This run uses the IHP SG13G2 PDK with a modified .lib file. The gates' delay, capacitance and power values were changed, so the results differ from those of the original IHP SG13G2. The other PDK files (.lef, .gds, wire RC) are unchanged.

File: src/rtl/alu_wide_seq.sv
// Multi-word sequencer around a 16-bit combinational ALU: slices a wide operation
// least-significant first, chaining carry/borrow, and returns the assembled result.
module alu_wide_seq #(
  parameter int WORDS = 2
) (
  input  logic                 clk,
  input  logic                 rst_n,
  input  logic                 req_valid,
  output logic                 req_ready,
  input  logic [16*WORDS-1:0]  req_a,
  input  logic [16*WORDS-1:0]  req_b,
  input  logic [3:0]           req_select,
  input  logic                 req_mode,
  input  logic                 req_carry,
  output logic [15:0]          alu_a,
  output logic [15:0]          alu_b,
  output logic [3:0]           alu_select,
  output logic                 alu_mode,
  output logic                 alu_carry_in,
  input  logic [15:0]          alu_out,
  input  logic                 alu_carry_out,
  output logic                 rsp_valid,
  input  logic                 rsp_ready,
  output logic [16*WORDS-1:0]  rsp_result,
  output logic                 rsp_carry,
  output logic                 rsp_zero
);

  localparam int IDX_W = (WORDS > 1) ? $clog2(WORDS) : 1;
  localparam logic [IDX_W-1:0] LAST_IDX = IDX_W'(WORDS - 1);

  typedef enum logic [1:0] {
    IDLE,
    RUN,
    DONE
  } state_t;

  state_t state;
  state_t state_next;

  logic [IDX_W-1:0]    idx;
  logic [16*WORDS-1:0] a_reg;
  logic [16*WORDS-1:0] b_reg;
  logic [16*WORDS-1:0] result_reg;
  logic [3:0]          select_reg;
  logic                mode_reg;
  logic                carry_reg;

  always_ff @(posedge clk or negedge rst_n) begin
    if (!rst_n) begin
      state <= IDLE;
    end else begin
      state <= state_next;
    end
  end

  always_comb begin
    state_next = state;
    req_ready  = 1'b0;
    rsp_valid  = 1'b0;
    case (state)
      IDLE: begin
        req_ready = 1'b1;
        if (req_valid) begin
          state_next = RUN;
        end
      end
      RUN: begin
        if (idx == LAST_IDX) begin
          state_next = DONE;
        end
      end
      DONE: begin
        rsp_valid = 1'b1;
        if (rsp_ready) begin
          state_next = IDLE;
        end
      end
      default: state_next = IDLE;
    endcase
  end

  // Carry only propagates between slices in arithmetic mode; logic-mode ALU carry is junk.
  always_ff @(posedge clk or negedge rst_n) begin
    if (!rst_n) begin
      idx        <= '0;
      a_reg      <= '0;
      b_reg      <= '0;
      result_reg <= '0;
      select_reg <= '0;
      mode_reg   <= 1'b0;
      carry_reg  <= 1'b0;
    end else begin
      case (state)
        IDLE: begin
          if (req_valid) begin
            a_reg      <= req_a;
            b_reg      <= req_b;
            select_reg <= req_select;
            mode_reg   <= req_mode;
            carry_reg  <= req_carry & req_mode;
            idx        <= '0;
          end
        end
        RUN: begin
          result_reg[16*idx +: 16] <= alu_out;
          carry_reg                <= mode_reg & alu_carry_out;
          if (idx != LAST_IDX) begin
            idx <= idx + 1'b1;
          end
        end
        default: begin
        end
      endcase
    end
  end

  always_comb begin
    alu_a        = '0;
    alu_b        = '0;
    alu_carry_in = 1'b0;
    if (state == RUN) begin
      alu_a        = a_reg[16*idx +: 16];
      alu_b        = b_reg[16*idx +: 16];
      alu_carry_in = carry_reg;
    end
  end

  assign alu_select = select_reg;
  assign alu_mode   = mode_reg;
  assign rsp_result = result_reg;
  assign rsp_carry  = carry_reg;
  assign rsp_zero   = ~|result_reg;

endmodule

File: config.mk
export PLATFORM = ihp-sg13g2
export DESIGN_NAME = alu_wide_seq
export DESIGN_NICKNAME = d
export VERILOG_FILES = /design/src/rtl/alu_wide_seq.sv
export SDC_FILE = /design/constraint.sdc
export NUM_CORES = 1
export LEC_CHECK = 0
export BUFFER_PORTS_ARGS = -buffer_cell sg13g2_buf_2
export CORE_MARGIN = 17
export CORE_UTILIZATION = 39
export CTS_BUF_LIST = sg13g2_buf_16
export DETAILED_ROUTE_END_ITERATION = 12
export LIB_FILES = /design/modified/sg13g2_stdcell_typ_1p20V_25C.lib
export PLACE_DENSITY = 0.61
export SLEW_MARGIN = 20
export SYNTH_ARGS = -nofsm -noshare
export SYNTH_HDL_FRONTEND = slang
export SYNTH_SLANG_ARGS = --single-unit
File: constraint.sdc
create_clock -name clk -period 1.7 [get_ports clk]
set_input_delay 0.17 -clock clk [delete_from_list [all_inputs] [get_ports clk]]
set_output_delay 0.17 -clock clk [all_outputs]
set_load 0.05 [all_outputs]
File: ihp-sg13g2_excerpts/config.mk
# Some lines of ihp-sg13g2/config.mk
# The design's config.mk overrides what is set with ?=.
export DONT_USE_CELLS += \
sg13g2_lgcp_1 \
sg13g2_sighold \
sg13g2_slgcp_1 \
sg13g2_dfrbp_2
export IO_PLACER_V ?= Metal2
export IO_PLACER_H ?= Metal3
export CORE_MARGIN ?= 17.5
export PLACE_DENSITY ?= 0.65
export MIN_ROUTING_LAYER    ?= Metal2
export MAX_ROUTING_LAYER    ?= Metal5
File: ihp-sg13g2_excerpts/tech.lef
# Some lines of ihp-sg13g2/lef/sg13g2_tech.lef
LAYER Metal2
  TYPE ROUTING ;
  DIRECTION VERTICAL ;
  PITCH 0.48 ;
  WIDTH 0.20 ;
END Metal2
LAYER Metal3
  TYPE ROUTING ;
  DIRECTION HORIZONTAL ;
  PITCH 0.42 ;
  WIDTH 0.20 ;
END Metal3
LAYER Metal4
  TYPE ROUTING ;
  DIRECTION VERTICAL ;
  PITCH 0.48 ;
  WIDTH 0.20 ;
END Metal4
LAYER Metal5
  TYPE ROUTING ;
  DIRECTION HORIZONTAL ;
  PITCH 0.42 ;
  WIDTH 0.20 ;
END Metal5
# Some lines of ihp-sg13g2/lef/sg13g2_stdcell.lef
SITE CoreSite
  CLASS CORE ;
  SIZE 0.48 BY 3.78 ;
END CoreSite
File: ihp-sg13g2_excerpts/setRC.tcl
# Some lines of ihp-sg13g2/setRC.tcl
# kohm/um and pF/um, for estimates until the routed wires are extracted.
set_layer_rc -layer Metal2 -resistance 2.53519E-03 -capacitance 1.69121E-04
set_layer_rc -layer Metal3 -resistance 1.54329E-03 -capacitance 1.82832E-04
set_layer_rc -layer Metal4 -resistance 6.31424E-04 -capacitance 1.66454E-04
set_layer_rc -layer Metal5 -resistance 6.84051E-04 -capacitance 8.57431E-05
set_wire_rc -signal -resistance 2.07259E-03 -capacitance 1.73072E-04
set_wire_rc -clock -resistance 2.48603E-03 -capacitance 1.44812E-04
File: ihp-sg13g2_excerpts/modified/cells.lib
/* modified .lib: these are not the original PDK's values */
/* Excerpt of the modified library that the flow read. Cells: for some kinds of gate, the type with
   the most total area after synthesis of the first run. It also covers part of the worst setup path
   after synthesis of the first run. Delay tables are given for some arcs of that path, cut to the
   rows and columns near its slews and loads. The other tables are samples, cut to their first index
   points. Other cells, attributes and tables are omitted. */
/* /design/modified/sg13g2_stdcell_typ_1p20V_25C.lib (modified) */
library (sg13g2_stdcell_typ_1p20V_25C) {
  delay_model : table_lookup;
  capacitive_load_unit (1,pf);
  leakage_power_unit : "1pW";
  time_unit : "1ns";
  voltage_unit : "1V";
  nom_voltage : 1.2;
  power_lut_template (POWER_7x7ds1) {
    variable_1 : input_transition_time;
    variable_2 : total_output_net_capacitance;
  }
  lu_table_template (TIMING_DELAY_7x7ds1) {
    variable_1 : input_net_transition;
    variable_2 : total_output_net_capacitance;
  }
  power_lut_template (passive_POWER_7x1ds1) {
    variable_1 : input_transition_time;
  }
  cell (sg13g2_a21oi_1) {
    area : 9.072;
    cell_leakage_power : 97.3055;
    pin (Y) {
      direction : "output";
      function : "!((A1*A2)+B1)";
      timing () {
        related_pin : "A1";
        timing_sense : negative_unate;
        timing_type : combinational;
        cell_rise (TIMING_DELAY_7x7ds1) {
          index_1 ("0.0186, 0.0966, 0.174");
          index_2 ("0.001, 0.0234");
          values ( \
            "0.0314298, 0.119731", \
            "0.048674, 0.141479", \
            "0.0581135, 0.159763" \
          );
        }
      }
    }
    pin (A1) {
      direction : "input";
      capacitance : 0.00256183;
      rise_capacitance : 0.00253803;
      fall_capacitance : 0.00258563;
    }
    pin (A2) {
      direction : "input";
      capacitance : 0.00259207;
      rise_capacitance : 0.00263145;
      fall_capacitance : 0.00255269;
    }
    pin (B1) {
      direction : "input";
      capacitance : 0.00244655;
      rise_capacitance : 0.00250648;
      fall_capacitance : 0.00238662;
    }
  }
  cell (sg13g2_and2_1) {
    area : 9.072;
    cell_leakage_power : 96.327;
    pin (X) {
      direction : "output";
      function : "(A*B)";
      timing () {
        related_pin : "A";
        timing_sense : positive_unate;
        timing_type : combinational;
        cell_rise (TIMING_DELAY_7x7ds1) {
          index_1 ("0.0186, 0.0966");
          index_2 ("0.001, 0.0234, 0.039");
          values ( \
            "0.0716013, 0.145889, 0.193088", \
            "0.106366, 0.181705, 0.228822" \
          );
        }
      }
    }
    pin (A) {
      direction : "input";
      capacitance : 0.00190692;
      rise_capacitance : 0.00190828;
      fall_capacitance : 0.00190556;
    }
    pin (B) {
      direction : "input";
      capacitance : 0.00190209;
      rise_capacitance : 0.00194212;
      fall_capacitance : 0.00186206;
    }
  }
  cell (sg13g2_buf_8) {
    area : 23.5872;
    cell_leakage_power : 422.541;
    pin (X) {
      direction : "output";
      function : "A";
      timing () {
        related_pin : "A";
        timing_sense : positive_unate;
        timing_type : combinational;
        cell_rise (TIMING_DELAY_7x7ds1) {
          index_1 ("0.0186, 0.0966");
          index_2 ("0.001, 0.1872, 0.312");
          values ( \
            "0.0608987, 0.140295, 0.18811", \
            "0.10211, 0.182788, 0.23044" \
          );
        }
      }
    }
    pin (A) {
      direction : "input";
      capacitance : 0.0077092;
      rise_capacitance : 0.00783797;
      fall_capacitance : 0.00758045;
    }
  }
  cell (sg13g2_dfrbpq_1) {
    area : 48.9888;
    cell_leakage_power : 444.149;
    pin (Q) {
      direction : "output";
      function : "IQ";
      timing () {
        related_pin : "CLK";
        timing_sense : non_unate;
        timing_type : rising_edge;
        cell_fall (TIMING_DELAY_7x7ds1) {
          index_1 ("0.0186, 0.0966, 0.174");
          index_2 ("0.039, 0.0648");
          values ( \
            "0.216921, 0.267765", \
            "0.250627, 0.301444", \
            "0.273069, 0.32387" \
          );
        }
      }
    }
    pin (CLK) {
      direction : "input";
      capacitance : 0.00299125;
      rise_capacitance : 0.0032069;
      fall_capacitance : 0.00273967;
      internal_power () {
        rise_power (passive_POWER_7x1ds1) {
          index_1 ("0.0186, 0.0966");
          values ( \
            "0.0115991, 0.0111935" \
          );
        }
      }
    }
    pin (D) {
      direction : "input";
      capacitance : 0.00153319;
      rise_capacitance : 0.00152229;
      fall_capacitance : 0.0015441;
    }
    pin (RESET_B) {
      direction : "input";
      capacitance : 0.00549359;
      rise_capacitance : 0.00550432;
      fall_capacitance : 0.00548465;
    }
    ff (IQ,IQN) {
      clear : "RESET_B'";
      clocked_on : "CLK";
      next_state : "D";
    }
  }
  cell (sg13g2_inv_1) {
    area : 5.4432;
    cell_leakage_power : 37.8019;
    pin (Y) {
      direction : "output";
      function : "!(A)";
      timing () {
        related_pin : "A";
        timing_sense : negative_unate;
        timing_type : combinational;
        cell_rise (TIMING_DELAY_7x7ds1) {
          index_1 ("0.0186, 0.0966");
          index_2 ("0.001, 0.0234, 0.039");
          values ( \
            "0.0238551, 0.0984804, 0.148639", \
            "0.0462067, 0.14776, 0.199917" \
          );
        }
      }
    }
    pin (A) {
      direction : "input";
      capacitance : 0.00226529;
      rise_capacitance : 0.00230617;
      fall_capacitance : 0.00222441;
    }
  }
  cell (sg13g2_mux2_1) {
    area : 18.144;
    cell_leakage_power : 221.705;
    pin (X) {
      direction : "output";
      function : "(!S*A0)+(S*A1)";
      timing () {
        related_pin : "A0";
        timing_sense : positive_unate;
        timing_type : combinational;
        cell_rise (TIMING_DELAY_7x7ds1) {
          index_1 ("0.0186, 0.0966, 0.174");
          index_2 ("0.001, 0.0234, 0.039");
          values ( \
            "0.0909821, 0.172309, 0.223429", \
            "0.13188, 0.213591, 0.264821", \
            "0.159711, 0.24245, 0.293845" \
          );
        }
      }
      internal_power () {
        related_pin : "S";
        rise_power (POWER_7x7ds1) {
          index_1 ("0.0186, 0.0966, 0.174");
          index_2 ("0.001, 0.0234");
          values ( \
            "0.0126167, 0.0131457", \
            "0.0124897, 0.012992", \
            "0.0124464, 0.0128502" \
          );
        }
      }
    }
    pin (A0) {
      direction : "input";
      capacitance : 0.00205761;
      rise_capacitance : 0.00208903;
      fall_capacitance : 0.00202618;
    }
    pin (A1) {
      direction : "input";
      capacitance : 0.00213461;
      rise_capacitance : 0.00216591;
      fall_capacitance : 0.00210332;
    }
    pin (S) {
      direction : "input";
      capacitance : 0.00373723;
      rise_capacitance : 0.00377148;
      fall_capacitance : 0.00370298;
    }
  }
  cell (sg13g2_nand2b_1) {
    area : 9.072;
    cell_leakage_power : 72.0261;
    pin (Y) {
      direction : "output";
      function : "!(!A_N*B)";
      internal_power () {
        related_pin : "B";
        rise_power (POWER_7x7ds1) {
          index_1 ("0.0186, 0.0966");
          index_2 ("0.001, 0.0234, 0.039");
          values ( \
            "0.00191486, 0.00205836, 0.00203381", \
            "0.00177926, 0.00193474, 0.00195738" \
          );
        }
      }
    }
    pin (A_N) {
      direction : "input";
      capacitance : 0.00156953;
      rise_capacitance : 0.00159047;
      fall_capacitance : 0.00154858;
    }
    pin (B) {
      direction : "input";
      capacitance : 0.00211776;
      rise_capacitance : 0.0022006;
      fall_capacitance : 0.00203493;
    }
  }
  cell (sg13g2_nand4_1) {
    area : 10.8864;
    pin (Y) {
      direction : "output";
      function : "!(A*B*C*D)";
      timing () {
        related_pin : "D";
        timing_sense : negative_unate;
        timing_type : combinational;
        cell_fall (TIMING_DELAY_7x7ds1) {
          index_1 ("0.0186, 0.0966, 0.174");
          index_2 ("0.001, 0.0234");
          values ( \
            "0.0970589, 0.305241", \
            "0.127289, 0.339282", \
            "0.148005, 0.36672" \
          );
        }
      }
    }
    pin (A) {
      direction : "input";
      capacitance : 0.00200972;
      rise_capacitance : 0.00203173;
      fall_capacitance : 0.00198771;
    }
    pin (B) {
      direction : "input";
      capacitance : 0.00210724;
      rise_capacitance : 0.00217489;
      fall_capacitance : 0.00203958;
    }
    pin (C) {
      direction : "input";
      capacitance : 0.00212035;
      rise_capacitance : 0.00219689;
      fall_capacitance : 0.0020438;
    }
    pin (D) {
      direction : "input";
      capacitance : 0.00209954;
      rise_capacitance : 0.00218489;
      fall_capacitance : 0.00201419;
    }
  }
  cell (sg13g2_nor2_1) {
    area : 7.2576;
    pin (Y) {
      direction : "output";
      function : "!(A+B)";
      timing () {
        related_pin : "A";
        timing_sense : negative_unate;
        timing_type : combinational;
        cell_rise (TIMING_DELAY_7x7ds1) {
          index_1 ("0.0186, 0.0966");
          index_2 ("0.0234, 0.039, 0.0648, 0.108");
          values ( \
            "0.159084, 0.24168, 0.378009, 0.606354", \
            "0.187717, 0.270591, 0.407472, 0.636105" \
          );
        }
      }
    }
    pin (A) {
      direction : "input";
      capacitance : 0.0022501;
      rise_capacitance : 0.00222901;
      fall_capacitance : 0.00227119;
    }
    pin (B) {
      direction : "input";
      capacitance : 0.0021601;
      rise_capacitance : 0.00221465;
      fall_capacitance : 0.00210555;
    }
  }
  cell (sg13g2_nor4_1) {
    area : 10.8864;
    cell_leakage_power : 90.7832;
    pin (Y) {
      direction : "output";
      function : "!(A+B+C+D)";
      timing () {
        related_pin : "A";
        timing_sense : negative_unate;
        timing_type : combinational;
        cell_rise (TIMING_DELAY_7x7ds1) {
          index_1 ("0.0186, 0.0966, 0.174");
          index_2 ("0.001, 0.0234, 0.039");
          values ( \
            "0.1066, 0.351994, 0.520692", \
            "0.129868, 0.375979, 0.545105", \
            "0.145371, 0.393743, 0.563204" \
          );
        }
      }
    }
    pin (A) {
      direction : "input";
      capacitance : 0.00221019;
      rise_capacitance : 0.00218478;
      fall_capacitance : 0.00223561;
    }
    pin (B) {
      direction : "input";
      capacitance : 0.00222222;
      rise_capacitance : 0.00221546;
      fall_capacitance : 0.00222897;
    }
    pin (C) {
      direction : "input";
      capacitance : 0.00219952;
      rise_capacitance : 0.00220977;
      fall_capacitance : 0.00218928;
    }
    pin (D) {
      direction : "input";
      capacitance : 0.00209612;
      rise_capacitance : 0.0021641;
      fall_capacitance : 0.00202814;
    }
  }
  cell (sg13g2_o21ai_1) {
    area : 9.072;
    cell_leakage_power : 60.7872;
    pin (Y) {
      direction : "output";
      function : "!((A1+A2)*B1)";
      timing () {
        related_pin : "A1";
        timing_sense : negative_unate;
        timing_type : combinational;
        cell_rise (TIMING_DELAY_7x7ds1) {
          index_1 ("0.0186, 0.0966");
          index_2 ("0.001, 0.0234, 0.039");
          values ( \
            "0.062831, 0.210209, 0.311125", \
            "0.0896274, 0.24067, 0.341852" \
          );
        }
      }
    }
    pin (A1) {
      direction : "input";
      capacitance : 0.00337155;
      rise_capacitance : 0.00346418;
      fall_capacitance : 0.00327892;
    }
    pin (A2) {
      direction : "input";
      capacitance : 0.0033406;
      rise_capacitance : 0.00352754;
      fall_capacitance : 0.00315366;
    }
    pin (B1) {
      direction : "input";
      capacitance : 0.00320963;
      rise_capacitance : 0.00329962;
      fall_capacitance : 0.00311964;
    }
  }
  cell (sg13g2_or2_1) {
    area : 9.072;
    cell_leakage_power : 83.8734;
    pin (X) {
      direction : "output";
      function : "(A+B)";
      timing () {
        related_pin : "A";
        timing_sense : positive_unate;
        timing_type : combinational;
        cell_rise (TIMING_DELAY_7x7ds1) {
          index_1 ("0.0186, 0.0966, 0.174");
          index_2 ("0.001, 0.0234");
          values ( \
            "0.0479117, 0.10399", \
            "0.0795008, 0.136024", \
            "0.0998725, 0.157134" \
          );
        }
      }
    }
    pin (A) {
      direction : "input";
      capacitance : 0.00199969;
      rise_capacitance : 0.00199203;
      fall_capacitance : 0.00200733;
    }
    pin (B) {
      direction : "input";
      capacitance : 0.00186067;
      rise_capacitance : 0.00190266;
      fall_capacitance : 0.00181867;
    }
  }
}
The following results are with the modified .lib, not the original.
# The excerpt's cells in the synthesized netlist of the first run
[synth_cell_usage] lib_cell="dfrbpq_1" count=105 area_um2=5143.8
[synth_cell_usage] lib_cell="mux2_1" count=101 area_um2=1832.5
[synth_cell_usage] lib_cell="nand2b_1" count=35 area_um2=317.5
[synth_cell_usage] lib_cell="a21oi_1" count=32 area_um2=290.3
[synth_cell_usage] lib_cell="buf_8" count=11 area_um2=259.5
[synth_cell_usage] lib_cell="nor4_1" count=8 area_um2=87.1
[synth_cell_usage] lib_cell="and2_1" count=3 area_um2=27.2
[synth_cell_usage] lib_cell="nand4_1" count=2 area_um2=21.8
[synth_cell_usage] lib_cell="nor2_1" count=3 area_um2=21.8
[synth_cell_usage] lib_cell="o21ai_1" count=1 area_um2=9.1
[synth_cell_usage] lib_cell="or2_1" count=1 area_um2=9.1
[synth_cell_usage] lib_cell="inv_1" count=1 area_um2=5.4
[synth_cell_usage] lib_cell="types not in the excerpt (9)" count=53 area_um2=419.1
[synth_cell_usage] lib_cell="total" count=356 area_um2=8444.1

# Worst setup path after synthesis of the first run, arc by arc
# No wires, ideal clock.
[synth_launch] kind="reg2out" launch_clock_arrival_ns=0.0000
[synth_arcs] lib_cell="dfrbpq_1" pins="CLK->Q" edges="rise->fall" input_transition_ns=0.0000 load_cap_pF=0.0543 cell_delay_ns=0.2390
[synth_arcs] lib_cell="nor4_1" pins="A->Y" edges="fall->rise" input_transition_ns=0.1518 load_cap_pF=0.0022 cell_delay_ns=0.1540
[synth_arcs] lib_cell="nand4_1" pins="D->Y" edges="rise->fall" input_transition_ns=0.1076 load_cap_pF=0.0023 cell_delay_ns=0.1423
[synth_arcs] lib_cell="nor2_1" pins="A->Y" edges="fall->rise" input_transition_ns=0.0899 load_cap_pF=0.0500 cell_delay_ns=0.3264
[synth_path_end] arrival_time_ns=0.8617 required_time_ns=1.5300 setup_slack_ns=0.6683

The following results are with the modified .lib, not the original.
==> results.yml, run 1 <==
run_status:
  status: "complete, but fails checks"
  violations: "max-fanout violations"
timing:
  finalHoldViolCount: 0
  max_freq_mhz: 704
  timing.hold.ws_ns: 0.142
  min_period_ns: 1.42
  worst_pin_slew_ns: 0.340
  setup_viol: 0
  tns_ns: 0
  drv_fanout: 1
  drv_slew: 0
  clock_skew_ns: 0.00525
  finalCritPeriodShare: 0.835
  max-slew-margin-rel: 0.865
  rsz0062_at_grt: "no"
grt:
  antenna_found_initial: 0
  grt_overflow: 0
  grt_pass1_vias: 3748
  grt_use_total: 0.0725
  grt_pass1_wl_um: 27000
  grt_max_degree: 17
floorplanning:
  die_y_um: 181
  core_area_sq_um: 21000
  pin_count: 165
  dieWidth_um: 181
  taps: 0
  core.rowCount: 38
  start_util: 0.402
  dieArea_sq_um: 32800
setup_path:
  cp_common_cell: "buf_2"
  worstPathMaxFanout: 8
  crit_chain: "nand2b_1 > buf_1 > buf_2 > a21oi_1 > buf_2"
  cpMaxStageDelayCell: "nand2b_1"
  arrival_ns: 1.25
  crit_type: "reg -> out"
  worstPathRequired_ns: 1.53
  worst_setup_path_start_kind: "flop"
  cp_slowest_stage_delay_ns: 0.29
  endpoint_kind: "output port"
yosys:
  yosys_warnings: 1
  syn_nets: 447
  synthDistinctLibCells: 21
  synth-seq-cells: 105
  netlist_instances: 356
  synth_most_common_cell: "dfrbpq_1"
  synthFlopType: "dfrbpq_1"
  synthesis.area_sq_um: 8440
  synth_area_leaders: "dfrbpq_1 (61%), mux2_1 (22%), nand2b_1 (3.8%)"
  yosysTopAreaCellShare: 0.609
  yosysSeqAreaShare: 0.609
  yosysTopAreaCell: "dfrbpq_1"
  synthTopCellsByCount: "dfrbpq_1 (105), mux2_1 (101), nand2b_1 (35)"
  avgSynthCellArea_sq_um: 23.7
placement:
  routabilityCongestion: 0.568
  io_buffers: 164
  hpwl_um: 14200
power_and_ir_drop:
  clock_power_share: 0.172
  p_sw_frac: 0.283
  power_density_nw_per_um2: 1150
  pwr-share-seq: 0.463
  internal_power_w: 0.00892
  combPwrFrac: 0.366
  static-leakage-power_nw: 564
  p_switching_w: 0.00352
  ir_worst_vdd_mv: 9.34
  power_w: 0.0124
route:
  dr_wl_metal4_um: 104
  drtIter0Drc: 133
  first_pass_iters: 4
  routedWlPerCell_um: 30.7
  ant_nets: 0
  wl_metal3_um: 8240
  dr_total_vias: 3199
  dr.max_layer_used: "Metal4"
  wl_metal2_um: 9130
  wl_um: 17500
  route.detailed.drc: 0
  vias_per_cell: 5.61
cells_and_area:
  fin_util: 0.514
  area_growth_pct: 28.1
  nets: 656
  num_antenna_cells: 0
  drive_above_1_share: 0.340
clocking:
  cts-root-buf: "buf_16"
  clock_sinks: 105
  ctsHtreeMaxLevel: 4
  numCtsBuffers: 17
  cts.clk_slew.worst_paths_ns: 0.03
  cts_tree: "done"
  clockBufferDepth: 2
  post_cts_resized: 0
  cts_setup_buffers: 0
  hold_buffers: 0
  clk_latency_ns: 0.23
flow_run:
  drv_cap: 0
worst_hold_path:
  min_path_type: "in -> reg"
==> worst paths after layout <==
check / from / to / slack (ns) / cells after the start
worst max-delay path: state[1] / alu_a[9] / 0.28 / 5
worst min-delay path: req_a[16] / a_reg[16] / 0.14 / 2
worst max register to register: state[1] / b_reg[11] / 0.37 / 5
worst min register to register: b_reg[12] / b_reg[12] / 0.30 / 1
max in group asynchronous: rst_n / a_reg[7] / 0.91 / 3
min in group asynchronous: rst_n / b_reg[15] / 0.38 / 2
==> layout make-up <==
cell class	instances	area (sq um)
inverters	1	5.44
fillers	1159	10200
repair buffers	213	1920
flip-flops and latches	105	5140
clock buffers	17	771
clock inverters	7	38.1
multi-input cells	227	2940
==> critical path, delay by kind of cell, from the launching register on <==
kind / cells / cell delay [ns]
buffers and inverters: 3 / 0.48
AOI/OAI and AO/OA: 1 / 0.07
DFF: 1 / 0.19
and+or+nand+nor: 1 / 0.29
==> metal layers <==
layer | GRT usage | vias to the layer above
Metal1 | - | 1743
Metal2 | 0.175 | 1448
Metal3 | 0.121 | 8
Metal4 | 0 | 0
Metal5 | 0 | -
==> power groups by stage <==
stage	sequential, W	combinational (W)	clock [W]
after global routing	0.00587	0.00483	0.00227
final	0.00576	0.00455	0.00214
after detailed placement	0.00580	0.00458	0
after global placement	0.00578	0.00455	0
after floorplan	0.00636	0.00288	0
after CTS	0.00577	0.00460	0.00218
==> cell families after synthesis <==
group / synth area share
AOI/OAI and AO/OA: 0.0395
and+or+nand+nor: 0.0915
buffers and inverters: 0.0428
DFF: 0.609
muxes: 0.217
==> metrics by stage <==
step                instances  worst slack [ns]  cell area, sq um
CTS                       570             0.223             10800
finish                    570             0.280             10800
detailed placement        546             0.351             10000
floorplan                 356             0.668              8440
global placement          546             0.439             10000
global route              570             0.129             10800
==> cell usage in the layout (no fill, tap or decap) <==
cell type and instances:
a21o_1 1, a21oi_1 32, a22oi_1 2, and2_1 3, buf_1 38, buf_16 17
buf_2 170, buf_4 2, buf_8 3, dfrbpq_1 105, inv_1 8, mux2_1 101
nand2_1 34, nand2b_1 35, nand4_1 2, nor2_1 3, nor2_2 1, nor2b_1 2
nor2b_2 1, nor4_1 8, o21ai_1 1, or2_1 1
No activity file was read; power rests on OpenSTA's default activity.
==> run 2: changes to the inputs <==
- ABC_AREA: not set -> 1
- clock period: 1.7 -> 1.5 ns (I/O delays scaled with it)
The following results are with the modified .lib, not the original.
==> run 2 against run 1 <==
Critical path depth up 2; worst setup slack worse by 0.15 ns; total power grew 4.5%; global-route usage up 0.29 points; register-to-register slack lost 0.05 ns; synthesized area up 4.0%; clock-buffer cell count stayed put; highest routed layer unchanged; sequential share of layout area shrank 1.3 points; synthesized cell count is 52% higher; the flow still finishes with violations (max-fanout violations).
==> results.yml, run 2 <==
run_status:
  violations: "max-fanout violations"
  status: "complete, but fails checks"
yosys:
  avgSynthCellArea_sq_um: 16.2
  synth_area_leaders: "dfrbpq_1 (59%), nor2_1 (7.7%), a21oi_1 (7.3%)"
  synth_most_common_cell: "dfrbpq_1"
  synthTopCellsByCount: "dfrbpq_1 (105), nor2_1 (93), inv_1 (90)"
  yosysTopAreaCellShare: 0.586
  yosys_warnings: 1
  synthesis.area_sq_um: 8790
  syn_nets: 632
  synthFlopType: "dfrbpq_1"
  synth-seq-cells: 105
  netlist_instances: 541
  yosysTopAreaCell: "dfrbpq_1"
  synthDistinctLibCells: 19
  yosysSeqAreaShare: 0.586
route:
  wl_metal2_um: 9520
  dr_wl_metal4_um: 122
  route.detailed.drc: 0
  vias_per_cell: 5.26
  dr_total_vias: 4056
  ant_nets: 0
  wl_um: 18600
  routedWlPerCell_um: 24.2
  first_pass_iters: 4
  wl_metal3_um: 9000
  drtIter0Drc: 145
power_and_ir_drop:
  static-leakage-power_nw: 582
  p_switching_w: 0.00420
  p_sw_frac: 0.323
  combPwrFrac: 0.336
  internal_power_w: 0.00880
  clock_power_share: 0.186
  power_density_nw_per_um2: 1170
  ir_worst_vdd_mv: 9.02
  pwr-share-seq: 0.478
placement:
  hpwl_um: 15200
  routabilityCongestion: 0.557
  io_buffers: 164
  postPlaceCellArea_sq_um: 10300
timing:
  min_period_ns: 1.37
  max_freq_mhz: 728
  max-slew-margin-rel: 0.893
  finalCritPeriodShare: 0.916
  tns_ns: 0
  setup_viol: 0
  rsz0062_at_grt: "no"
  drv_fanout: 1
  worst_pin_slew_ns: 0.269
  clock_skew_ns: 0.00269
  finalHoldViolCount: 0
  drv_slew: 0
cells_and_area:
  fin_util: 0.503
  area_growth_pct: 26.5
  drive_above_1_share: 0.272
  num_antenna_cells: 0
  nets: 857
  layout_commonest_cell: "buf_2"
  final_area_sq_um: 11100
  layout_common_cells: "buf_2 (171), dfrbpq_1 (105), inv_1 (97)"
floorplanning:
  start_util: 0.398
  taps: 0
  dieWidth_um: 184
  pin_count: 165
  core.rowCount: 39
  core_area_sq_um: 22100
  dieArea_sq_um: 33900
  die_y_um: 184
clocking:
  cts-root-buf: "buf_16"
  cts_tree: "done"
  clockBufferDepth: 2
  numCtsBuffers: 17
  hold_buffers: 0
  ctsHtreeMaxLevel: 4
  clock_sinks: 105
  cts.clk_slew.worst_paths_ns: 0.03
  clk_latency_ns: 0.23
grt:
  grt_pass1_vias: 4493
  grt_overflow: 0
  grt_use_total: 0.0753
  grt_pass1_wl_um: 29200
  grt_max_degree: 17
  antenna_found_initial: 0
setup_path:
  worstPathRequired_ns: 1.35
  worstPathMaxFanout: 8
  arrival_ns: 1.22
  crit_type: "reg -> out"
  endpoint_kind: "output port"
  worst_setup_path_start_kind: "flop"
flow_run:
  drv_cap: 0
worst_hold_path:
  min_path_type: "in -> reg"
run 2: timing repair:
item | in CTS | in global routing
resized for setup | 0 | 4
setup buffers | 1 | 2
pin swaps | 0 | 1
endpoints found under the setup margin | 1 | 21
run 2: cell type report:
class / instances / area (sq um)
Fill cell: 1308 / 11000
Sequential cell: 105 / 5140
Multi-Input combinational cell: 314 / 2590
Timing Repair Buffer: 235 / 2050
Clock buffer: 17 / 771
Inverter: 93 / 515
Clock inverter: 7 / 38.1
run 2: kinds of logic after synthesis:
family                 synth area share
and+or+nand+nor                   0.154
AOI/OAI and AO/OA                 0.141
buffers and inverters             0.120
DFF                               0.586
run 2: worst paths after layout:
kind / slack (ns) / endpoint / from / cells past startpoint
setup / recovery: 0.13 / alu_a[12] / state[0] / 7
hold / removal: 0.08 / b_reg[13] / req_b[13] / 3
setup reg to reg: 0.32 / rsp_result[5] / state[0] / 7
hold reg to reg: 0.25 / a_reg[5] / a_reg[5] / 2
max in group asynchronous: 0.81 / b_reg[29] / rst_n / 3
min in group asynchronous: 0.18 / a_reg[23] / rst_n / 1
run 2: per-layer routing:
| layer | GRT usage | vias to the layer above | part of all wire |
|---|---|---|---|
| Metal5 | 0 | - | 0 |
| Metal4 | 0 | 0 | 0.0065 |
| Metal3 | 0.131 | 32 | 0.48 |
| Metal2 | 0.175 | 1810 | 0.51 |
| Metal1 | - | 2214 | - |
run 2: critical path, stage by stage, from the launching register on:
cell and delay [ns]:
dfrbpq_1 0.19, nand2_2 0.10, inv_2 0.06, nand2_2 0.11, buf_4 0.14, buf_4 0.11, o21ai_1 0.11, buf_2 0.19
run 2: power by group through the flow:
stage,clock network (W),logic [W],registers (W)
6_report,0.00242,0.00437,0.00622
5_1_grt,0.00256,0.00478,0.00633
4_1_cts,0.00246,0.00440,0.00623
3_5_place_dp,0,0.00438,0.00625
3_3_place_gp,0,0.00431,0.00622
2_1_floorplan,0,0.00257,0.00688
run 2: stage by stage:
step / cells / power (W) / hold WS, ns / setup slack [ns]
after CTS: 769 / 0.0131 / 0.0593 / 0.0146
final: 771 / 0.0130 / 0.0768 / 0.126
after floorplan: 541 / 0.00945 / 0.233 / 0.424
after global placement: 744 / 0.0105 / 0.245 / 0.282
after global routing: 771 / 0.0137 / 0.0563 / 0.00726
after detailed placement: 744 / 0.0106 / 0.246 / 0.248
==> run 3: changes to the inputs <==
- PLACE_DENSITY: 0.61 -> not set
The following results are with the modified .lib, not the original.
==> run 3 against run 2 <==
The run still ends with max-fanout violations unresolved; non-clock buffer count up 13; clock power about the same; cell area is 1.4% higher; die area is the same; global-route usage is 0.081 points higher; total power rose by 1.1%; clock-buffer cell count unchanged.
==> results.yml, run 3 (same netlist as run 2, synthesis figures left out) <==
route:
  route.detailed.drc: 0
  wl_um: 18900
  dr_total_vias: 4093
  vias_per_cell: 5.22
  routedWlPerCell_um: 24.1
  drtIter0Drc: 152
  first_pass_iters: 4
  ant_nets: 0
cells_and_area:
  area_growth_pct: 28.3
  nets: 870
  layout_common_cells: "buf_2 (170), dfrbpq_1 (105), inv_1 (97)"
  num_antenna_cells: 0
  drive_above_1_share: 0.269
  layout_commonest_cell: "buf_2"
clocking:
  clock_sinks: 105
  clockBufferDepth: 2
  ctsHtreeMaxLevel: 4
  cts_tree: "done"
  hold_buffers: 0
  numCtsBuffers: 17
  clk_latency_ns: 0.23
  cts-root-buf: "buf_16"
  cts.clk_slew.worst_paths_ns: 0.03
setup_path:
  cp_top_family: "buffers and inverters"
  crit_type: "reg -> out"
  cp_num_buf_inv: 4
  cp_common_cell: "buf_2"
  worst_setup_path_start_kind: "flop"
  arrival_ns: 1.23
  crit_chain: "inv_2 > nand2_2 > nor2_2 > buf_4 > buf_2 > nand2_1 > o21ai_1 > buf_2"
  cp.depth: 8
  worstPathMaxFanout: 8
  cp_slowest_stage_delay_ns: 0.18
  worstPathRequired_ns: 1.35
  reg2regPathDepth: 10
  endpoint_kind: "output port"
  cpMaxStageDelayCell: "buf_2"
worst_hold_path:
  min_path_type: "in -> reg"
  holdPathStages: 3
floorplanning:
  pin_count: 165
  die_y_um: 184
  dieArea_sq_um: 33900
  core.rowCount: 39
  taps: 0
  core_area_sq_um: 22100
  dieWidth_um: 184
  start_util: 0.398
placement:
  io_buffers: 164
  routabilityCongestion: 0.557
  hpwl_um: 15600
grt:
  grt_pass1_wl_um: 29300
  grt_overflow: 0
  grt_max_degree: 17
  grt_use_total: 0.0761
  grt_pass1_vias: 4475
  antenna_found_initial: 0
timing:
  drv_slew: 0
  finalHoldViolCount: 0
  min_period_ns: 1.38
  tns_ns: 0
  clock_skew_ns: 0.00355
  finalCritPeriodShare: 0.922
  worst_pin_slew_ns: 0.261
  drv_fanout: 1
  max_freq_mhz: 723
  setup_viol: 0
  max-slew-margin-rel: 0.896
  timing.hold.ws_ns: 0.0677
power_and_ir_drop:
  static-leakage-power_nw: 578
  ir_worst_vdd_mv: 13.7
  power_w: 0.0131
  power_density_nw_per_um2: 1170
run_status:
  status: "complete, but fails checks"
  violations: "max-fanout violations"
flow_run:
  drv_cap: 0
[run 3: cell count changes in the layout (fill, tap and decap cells not counted)]
cell,delta
buf_2,-1
buf_8,+2
buf_1,+12
buf_16,+1
buf_4,-1
[run 3: routing by layer]
metal   GRT usage  wire [um]  vias up
Metal2      0.179       9640     1817
Metal5          0          0        -
Metal1          -          -     2240
Metal3      0.129       9050       36
Metal4    0.00172        236        0
[run 3: where the power goes]
group          total, W  switching, W  internal [W]
clock network   0.00242      0.000801       0.00162
registers       0.00622      0.000381       0.00584
logic           0.00450       0.00306       0.00144
total            0.0131       0.00424       0.00890
[run 3: final timing paths]
path                                 from        endpoint  slack, ns
worst max register to register   state[1]  rsp_result[10]       0.20
max in group asynchronous           rst_n       a_reg[24]       0.81
worst max-delay path             state[1]       alu_a[13]       0.12
worst min-delay path            req_b[10]       b_reg[10]       0.07
worst min register to register   b_reg[7]        b_reg[7]       0.25
min in group asynchronous           rst_n       a_reg[29]       0.19
[run 3: repair_timing]
item / in CTS / in global routing
gates resized for setup: 1 / 6
pin swaps: 0 / 1
setup buffers: 0 / 2
endpoints found under the setup margin: 5 / 9
endpoints found under the hold margin: 0 / 0
[run 3: worst reg2reg max path, stage by stage (launching register included)]
cell and delay, ns:
dfrbpq_1 0.17, inv_2 0.04, nand2_2 0.09, nor2_2 0.12, buf_2 0.16, buf_2 0.14, buf_8 0.10, buf_1 0.18
buf_16 0.14, nor2_1 0.03, a21oi_1 0.04
[run 3: area by class of cell]
class / count / area (sq um)
repair buffers: 248 / 2210
multi-input cells: 314 / 2590
inverters: 93 / 515
flip-flops and latches: 105 / 5140
clock inverters: 7 / 38.1
clock buffers: 17 / 771
fillers: 1289 / 10800
[run 3: through the flow]
| step | utilization | cell area [sq um] | setup WS [ns] | instances |
|---|---|---|---|---|
| after floorplan | - | 8790 | 0.424 | 541 |
| after global placement | 0.471 | 10400 | 0.336 | 756 |
| after detailed placement | 0.471 | 10400 | 0.151 | 758 |
| after CTS | 0.508 | 11200 | 0.0378 | 782 |
| after global routing | 0.510 | 11300 | -0.00455 | 784 |
| final | 0.510 | 11300 | 0.116 | 784 |
